[src/rtl/cpu_control_unit.sv]
// Multi-cycle fetch/decode/execute sequencer for the 8-bit RISC core (PC, IR, 4x8 regfile, zero flag).
// Optional CTRL_ILLEGAL_TRAP_EN: illegal opcodes halt the core and raise a sticky illegal output.
module cpu_control_unit #(
  parameter logic [7:0] RESET_PC = 8'h00
) (
  input  logic       clk,
  input  logic       rst_n,
  output logic       mem_req,
  output logic [7:0] mem_addr,
  input  logic [7:0] mem_rdata,
  input  logic       mem_ready,
  output logic [7:0] alu_a,
  output logic [7:0] alu_b,
  output logic [2:0] alu_sel,
  input  logic [7:0] alu_out,
  input  logic       alu_zero,
  output logic [7:0] pc,
  output logic       z_flag,
  output logic       halted
`ifdef CTRL_ILLEGAL_TRAP_EN
  ,
  output logic       illegal
`endif
);

  typedef enum logic [2:0] {
    S_FETCH, S_DECODE, S_FETCH_IMM, S_EXECUTE, S_WRITEBACK, S_HALT
  } state_t;

  localparam logic [3:0] OP_LDI  = 4'h5;
  localparam logic [3:0] OP_JMP  = 4'h6;
  localparam logic [3:0] OP_JZ   = 4'h7;
  localparam logic [3:0] OP_MOV  = 4'h8;
  localparam logic [3:0] OP_HALT = 4'hF;

  state_t     state, state_next;
  logic [7:0] ir, imm, res;
  logic       res_zero;
  logic [7:0] regs [4];
  logic [7:0] pc_next, reg_wdata;
  logic       ir_load, imm_load, res_load, reg_we, z_we;
  logic [3:0] opcode;
  logic [1:0] rd, rs;
  logic       is_alu;
`ifdef CTRL_ILLEGAL_TRAP_EN
  logic       illegal_set;
`endif

  assign opcode   = ir[7:4];
  assign rd       = ir[3:2];
  assign rs       = ir[1:0];
  assign is_alu   = (opcode <= 4'd4);
  assign alu_a    = regs[rd];
  assign alu_b    = regs[rs];
  assign mem_addr = pc;
  assign halted   = (state == S_HALT);
  // State resets to FETCH asynchronously, so the request must be gated by rst_n itself.
  assign mem_req  = rst_n && ((state == S_FETCH) || (state == S_FETCH_IMM));

  always_comb begin
    state_next = state;
    pc_next    = pc;
    ir_load    = 1'b0;
    imm_load   = 1'b0;
    res_load   = 1'b0;
    reg_we     = 1'b0;
    reg_wdata  = '0;
    z_we       = 1'b0;
    alu_sel    = 3'b111;
`ifdef CTRL_ILLEGAL_TRAP_EN
    illegal_set = 1'b0;
`endif
    case (state)
      S_FETCH: if (mem_ready) begin
        ir_load    = 1'b1;
        pc_next    = pc + 8'd1;
        state_next = S_DECODE;
      end
      S_DECODE: begin
        case (opcode)
          OP_LDI, OP_JMP, OP_JZ: state_next = S_FETCH_IMM;
          OP_MOV:                state_next = S_EXECUTE;
          OP_HALT:               state_next = S_HALT;
          default: begin
            if (is_alu) state_next = S_EXECUTE;
            else begin
`ifdef CTRL_ILLEGAL_TRAP_EN
              illegal_set = 1'b1;
              state_next  = S_HALT;
`else
              state_next  = S_FETCH;
`endif
            end
          end
        endcase
      end
      S_FETCH_IMM: if (mem_ready) begin
        imm_load   = 1'b1;
        pc_next    = pc + 8'd1;
        state_next = S_EXECUTE;
      end
      S_EXECUTE: begin
        if (is_alu) begin
          alu_sel    = opcode[2:0];
          res_load   = 1'b1;
          state_next = S_WRITEBACK;
        end else begin
          case (opcode)
            OP_JMP: begin
              pc_next    = imm;
              state_next = S_FETCH;
            end
            OP_JZ: begin
              if (z_flag) pc_next = imm;
              state_next = S_FETCH;
            end
            default: state_next = S_WRITEBACK;
          endcase
        end
      end
      S_WRITEBACK: begin
        reg_we     = 1'b1;
        state_next = S_FETCH;
        if (is_alu) begin
          reg_wdata = res;
          z_we      = 1'b1;
        end else if (opcode == OP_LDI) begin
          reg_wdata = imm;
        end else begin
          reg_wdata = regs[rs];
        end
      end
      S_HALT: state_next = S_HALT;
      default: state_next = S_FETCH;
    endcase
  end

  always_ff @(posedge clk or negedge rst_n) begin
    if (!rst_n) begin
      state    <= S_FETCH;
      pc       <= RESET_PC;
      ir       <= '0;
      imm      <= '0;
      res      <= '0;
      res_zero <= 1'b0;
      z_flag   <= 1'b0;
      for (int unsigned i = 0; i < 4; i++) regs[i] <= '0;
    end else begin
      state <= state_next;
      pc    <= pc_next;
      if (ir_load)  ir  <= mem_rdata;
      if (imm_load) imm <= mem_rdata;
      if (res_load) begin
        res      <= alu_out;
        res_zero <= alu_zero;
      end
      if (reg_we) regs[rd] <= reg_wdata;
      if (z_we)   z_flag   <= res_zero;
    end
  end

`ifdef CTRL_ILLEGAL_TRAP_EN
  always_ff @(posedge clk or negedge rst_n) begin
    if (!rst_n)           illegal <= 1'b0;
    else if (illegal_set) illegal <= 1'b1;
  end
`endif

endmodule
[config.mk]
export PLATFORM = asap7
export DESIGN_NAME = cpu_control_unit
export DESIGN_NICKNAME = d
export VERILOG_FILES = /design/src/rtl/cpu_control_unit.sv
export SDC_FILE = /design/constraint.sdc
export NUM_CORES = 1
export LEC_CHECK = 0
export ABC_AREA = 1
export BUFFER_PORTS_ARGS = -buffer_cell BUFx2_ASAP7_75t_R
export CAP_MARGIN = 25
export CORE_MARGIN = 1
export CORE_UTILIZATION = 55
export CORNER = TC
export CTS_BUF_LIST = BUFx8_ASAP7_75t_R
export DETAILED_ROUTE_END_ITERATION = 8
export GPL_TIMING_DRIVEN = 0
export HOLD_SLACK_MARGIN = 10.0
export PLACE_DENSITY = 0.86
export RECOVER_POWER = 25
export SYNTH_ARGS = -nofsm -noshare
export SYNTH_HDL_FRONTEND = slang
export SYNTH_SLANG_ARGS = --single-unit
[constraint.sdc]
# times in ps, capacitances in fF
create_clock -name clk -period 330 [get_ports clk]
set_input_delay 66 -clock clk [delete_from_list [all_inputs] [get_ports clk]]
set_output_delay 66 -clock clk [all_outputs]
set_load 0.5 [all_outputs]
==> results.toml, run 1 <==
[status]
outcome = "completed"

[clock_tree]
cts_made_buffers = 9
clock_path_buffers = 2
root_buffer = "BUFx8"
clk_latency_ps = 53
cts.sinks = 69
cts.clk_slew.worst_paths_ps = 14
cts_tree = "done"
htree_levels = 3

[grt]
grt_max_degree = 71
grt_pass1_wl_mm = 2.19
grt_pass1_vias = 4555
track_usage_pct = 10.3
overflow = 0

[synth]
ys_ff_latch = 69
syn_avg_cell_area_um2 = 0.134
yosysSeqAreaShare_pct = 39.8
netlist_area_um2 = 65.6
yosys-top-cells-area = "DFFASRHQNx1 40%, AOI21x1 10%, NOR2x1 8.9%, NAND2x1 7.3%, OAI21x1 5.9%"
ys.warnings.count = 1
synth_top_area_share_pct = 39.8
synth_top_area_cell = "DFFASRHQNx1"
synthCells = 490
synth.distinct_cells = 31

[timing]
timing.fmax_mhz = 3120
hold_viol_final = 0
relSlewSlack_pct = 18.5
worstMarginPinSlew_ps = 261
setup-violations-final = 0
fin_skew_ps = 2.75
tns_ps = 0
slew_violations = 0
fin_ws_ps = 9.81
finalCritPeriodShare_pct = 97.0
min_period_ps = 320
rsz0062_at_grt = "no"

[finish]
area_growth_pct = 20.4
fill_cells = 590
n_antenna_cell = 0
fin_area_um2 = 79.1
final_cell_mix = "69 x BUFx2, 69 x DFFASRHQNx1, 69 x TIEHIx1"
drive_gt1_share_pct = 27.9
final_nets = 662
register_area_um2 = 26.2
multi_input_area_um2 = 33.3
stdcell_count = 725

[floorplan]
die_h_um = 12.9
rows = 40
initial_utilization_pct = 56.0
die_w_um = 12.9
core_um2 = 117
die_area_um2 = 167
io_pins = 58

[pwr]
powerDensity_nw_per_um2 = 23500
p_comb_share_pct = 61.6
p_int_mw = 1.05
p_sw_mw = 0.814
pwr-share-clk_pct = 10.8
ir_worst_vdd_v = 0.0109
swShare_pct = 43.7
seq_power_share_pct = 27.7
power.leakage_nw = 54.0

[drt]
routedWlPerCell_um = 1.88
firstDrtPassIters = 3
wirelength_mm = 1.36
drc = 0
drtIter0Drc = 94
viasPerCell = 6.63
vias = 4809
drtAntennaViolNets = 0

[setup_path]
cp-start-kind = "flop"
worst-r2r-cell-count = 8
crit_type = "flop to primary output"
ff2ff_setup_slack_ps = 47
r2r_start = "state[2]"
crit_family = "buffers and inverters"
worstPathArrival_ps = 254
timing.rr.end = "regs[23]"
cp.required_ps = 264
crit_top_cell = "BUFx2"
critPathMaxFanout = 10
critPathSlowestCell = "DFFASRHQNx1"
cp_cell_sequence = "BUFx2, BUFx6f, AOI21x1, OAI21x1, NAND2x1, BUFx2"
timing.critical_path.buf_inv = 3
slowest_delay_ps = 54
path_depth = 6
crit_path_end_kind = "primary output"

[placed_design]
port-buffer-count = 57
dp.cells = 695
post-place-ws_ps = -11.8
dpl-instance-area_um2 = 75.1
hpwl_um = 992
gp_congestion = 0.547

[min_path]
holdPathStages = 2
hp-start = "alu_out[1]"
whs_endpoint = "res[1]"
hp-class = "input pin to flop"

[flow_run]
cap_viol_max_count = 0
[logic make-up (layout without fill, tap and decap cells)]
kind of cell,after synthesis,in the layout,share of synthesized area [%]
AO/OA/AOI/OAI,165,165,27.4
XOR/XNOR,5,5,1.22
buffers and inverters,100,186,9.82
flip-flops,69,69,39.8
other,1,69,0.0666
AND/OR/NAND/NOR,150,151,21.7
[how the worst max path moves through the flow]
stage                   from         end  slack, ps
CTS                    ir[7]  alu_sel[1]        0.3
detailed placement     rst_n     mem_req        -12
global route           ir[1]    alu_b[0]          2
finish                 ir[1]    alu_b[0]         10
global placement       rst_n     mem_req        -10
floorplan           state[2]  alu_sel[0]         47
[power by group through the flow]
stage               registers [mW]  logic, mW  clock network, mW
floorplan                    0.517      0.874                  0
global placement             0.526       1.06                  0
detailed placement           0.530       1.07                  0
CTS                          0.518       1.11              0.201
global route                 0.522       1.20              0.210
finish                       0.515       1.15              0.200
[worst register-to-register path, stage delays in order (launching register included)]
cell and delay (ps):
DFFASRHQNx1 70, BUFx3 32, INVx2 11, AND3x4 30, AND3x1 28, BUFx3 30
BUFx12f 30, NOR2x1 19, AOI21x1 13
[through the flow]
step | utilization (%) | hold slack (ps) | power [mW]
3_3_place_gp | 64.1 | 67.4 | 1.58
4_1_cts | 66.7 | 32.8 | 1.83
6_report | 67.4 | 33.8 | 1.86
2_1_floorplan | - | 44.8 | 1.39
5_1_grt | 67.4 | 31.3 | 1.93
3_5_place_dp | 64.1 | 68.4 | 1.60
[flip-flops by register name, summed over array words and instances (netlist names)]
register,count
state,3
res_zero,1
z_flag,1
regs,32
mem_addr,8
ir,8
res,8
imm,8
[Yosys cell counts, drive strengths merged]
cell	instances
AND4	1
AOI21	56
INV	69
AO22	9
AO221	1
AND3	12
NOR2	69
OA21	28
BUF	31
NAND3	3
DFFASRHQN	69
OAI21	33
NAND2	59
XOR2	5
OR3	1
NOR3	2
AO21	38
AND2	3
TIEHI	1
[repair_timing]
| action | 4_1_cts | 5_1_grt |
|---|---|---|
| setup buffers | 8 | 7 |
| setup endpoints to repair | 12 | 18 |
| cloned | 1 | 0 |
| gates resized for setup | 6 | 9 |
| hold buffers | 0 | 0 |
| pin swaps | 1 | 2 |
[routing by layer]
layer	routed length [um]	global-route usage, %	vias to the layer above
M1	-	-	1801
M2	454	23.1	2596
M3	702	21.6	358
M4	159	2.31	50
M5	43	3.30	4
M6	1	0	0
M7	0	0	-
[final cells by class]
| cell class | count | share of cell area, % |
|---|---|---|
| clock inverters | 3 | 0.203 |
| clock buffers | 11 | 2.43 |
| inverters | 69 | 4.06 |
| tie cells | 69 | 3.82 |
| plain buffers | 31 | 4.37 |
| flip-flops and latches | 69 | 33.1 |
| multi-input cells | 321 | 42.1 |
| repair buffers | 72 | 6.93 |
| well taps | 80 | 2.95 |
(Power assumes the default switching activity.)
==> run 2, diff against run 1 <==
--- a/config.mk
+++ b/config.mk
@@ -17,6 +17,7 @@
 export HOLD_SLACK_MARGIN = 10.0
 export PLACE_DENSITY = 0.86
 export RECOVER_POWER = 25
+export REMOVE_ABC_BUFFERS = 1
 export SYNTH_ARGS = -nofsm -noshare
 export SYNTH_HDL_FRONTEND = slang
 export SYNTH_SLANG_ARGS = --single-unit
==> results.toml, run 2 (synthesis results as in run 1) <==
[timing]
tns_ps = 0
worst_hold_slack_ps = 32.7
relSlewSlack_pct = 31.7
fin_skew_ps = 2.94
hold_viol_final = 0
worstMarginPinSlew_ps = 219
finalCritPeriodShare_pct = 97.4
slew_violations = 0
rsz0062_at_grt = "yes"
min_period_ps = 321
timing.fmax_mhz = 3110
fin_ws_ps = 8.52
setup-violations-final = 0

[setup_path]
cp-start-kind = "flop"
worstPathArrival_ps = 255
critPathSlowestCell = "DFFASRHQNx1"
cp.required_ps = 264
crit_path_end_kind = "primary output"
slowest_delay_ps = 67
crit_type = "flop to primary output"
cp_cell_sequence = "INVx3, NAND2x2, NOR2x2, INVx3, NOR2x2, NAND2x1, BUFx2"
critPathMaxFanout = 5

[grt]
track_usage_pct = 9.87
grt_pass1_vias = 4377
overflow = 0
grt_pass1_wl_mm = 2.08
grt_max_degree = 71

[clock_tree]
cts_tree = "done"
cts.clk_slew.worst_paths_ps = 16
cts_made_buffers = 9
clk_latency_ps = 54
htree_levels = 3
cts_hold_buf = 0
cts.sinks = 69
clock_path_buffers = 2
root_buffer = "BUFx8"

[floorplan]
die_h_um = 12.9
die_w_um = 12.9
core_um2 = 117
die_area_um2 = 167
initial_utilization_pct = 56.0
io_pins = 58
rows = 40

[placed_design]
post-place-ws_ps = -143
port-buffer-count = 57
hpwl_um = 870
gp_congestion = 0.529
dp.cells = 664

[pwr]
ir_worst_vdd_v = 0.0119
power.leakage_nw = 48.4
p_comb_share_pct = 59.6
seq_power_share_pct = 29.3
p_int_mw = 0.981
pwr-share-clk_pct = 11.1
swShare_pct = 44.9
p_sw_mw = 0.798
powerDensity_nw_per_um2 = 23400

[drt]
drtIter0Drc = 69
wirelength_mm = 1.29
viasPerCell = 6.67
drtAntennaViolNets = 0
drc = 0
vias = 4653
routedWlPerCell_um = 1.85
firstDrtPassIters = 3

[finish]
final_util_pct = 64.7
final_nets = 633
largest_register_ffs = 32
final_cell_mix = "69 x DFFASRHQNx1, 69 x TIEHIx1, 65 x NOR2x1"
drive_gt1_share_pct = 24.8
stdcell_count = 698
largest_register = "regs"
area_growth_pct = 15.6
n_antenna_cell = 0
fill_cells = 581

[status]
outcome = "completed"

[flow_run]
cap_viol_max_count = 0

[min_path]
hp-class = "input pin to flop"
[run 2: cell types whose count changed in the layout (fill, tap and decap cells not counted), sizes merged]
cell | before | now
INV | 72 | 75
AO21 | 38 | 39
BUF | 114 | 83
[run 2: layout make-up]
| class | count | area, um2 | area share, % |
|---|---|---|---|
| multi-input cells | 322 | 33.4 | 44.0 |
| flip-flops and latches | 69 | 26.2 | 34.5 |
| repair buffers | 73 | 5.63 | 7.42 |
| inverters | 69 | 3.24 | 4.27 |
| tie cells | 69 | 3.02 | 3.98 |
| well taps | 80 | 2.33 | 3.08 |
| clock buffers | 10 | 1.75 | 2.31 |
| clock inverters | 6 | 0.350 | 0.461 |
[run 2: power groups by stage]
stage	Sequential (mW)	Combinational [mW]	Clock, mW
floorplan	0.543	0.782	0
global placement	0.561	0.954	0
detailed placement	0.564	0.970	0
CTS	0.520	1.05	0.198
global route	0.529	1.12	0.207
finish	0.522	1.06	0.198
[run 2: what timing repair did]
action | in CTS | in global routing
gates cloned | 2 | 0
setup endpoints to repair | 61 | 14
pin swaps | 2 | 0
setup buffers | 14 | 2
gates resized for setup | 11 | 3
[run 2: worst max-delay path, delay by kind of cell, from the launching register on]
family | cells | cell delay, ps
simple gates | 4 | 77
flops | 1 | 67
buf+inv | 3 | 55
[run 2: per-layer routing]
metal	track usage (%)	wire length, um	part of all wire [%]	vias up
M1	-	-	-	1747
M2	21.4	418	32	2537
M3	21.5	699	54	314
M4	1.76	132	10	55
M5	3.38	43	3.3	0
M6	0	0	0	0
M7	0	0	0	-
[run 2: through the flow]
stage / cell area [um2] / power (mW)
after global routing: 75.9 / 1.85
after global placement: 71.8 / 1.52
after CTS: 75.6 / 1.77
after floorplan: 65.3 / 1.33
after detailed placement: 71.8 / 1.53
final: 75.9 / 1.78
[run 2: final timing paths]
check / slack, ps / start / to / cells after the start
min in group asynchronous: 46 / rst_n / mem_addr[7] / 1
max in group asynchronous: 232 / rst_n / res[5] / 1
worst max-delay path: 9 / state[0] / alu_sel[0] / 7
worst max register to register: 27 / state[1] / regs[29] / 5
worst min-delay path: 33 / alu_out[1] / res[1] / 2
worst min register to register: 69 / mem_addr[1] / mem_addr[1] / 1
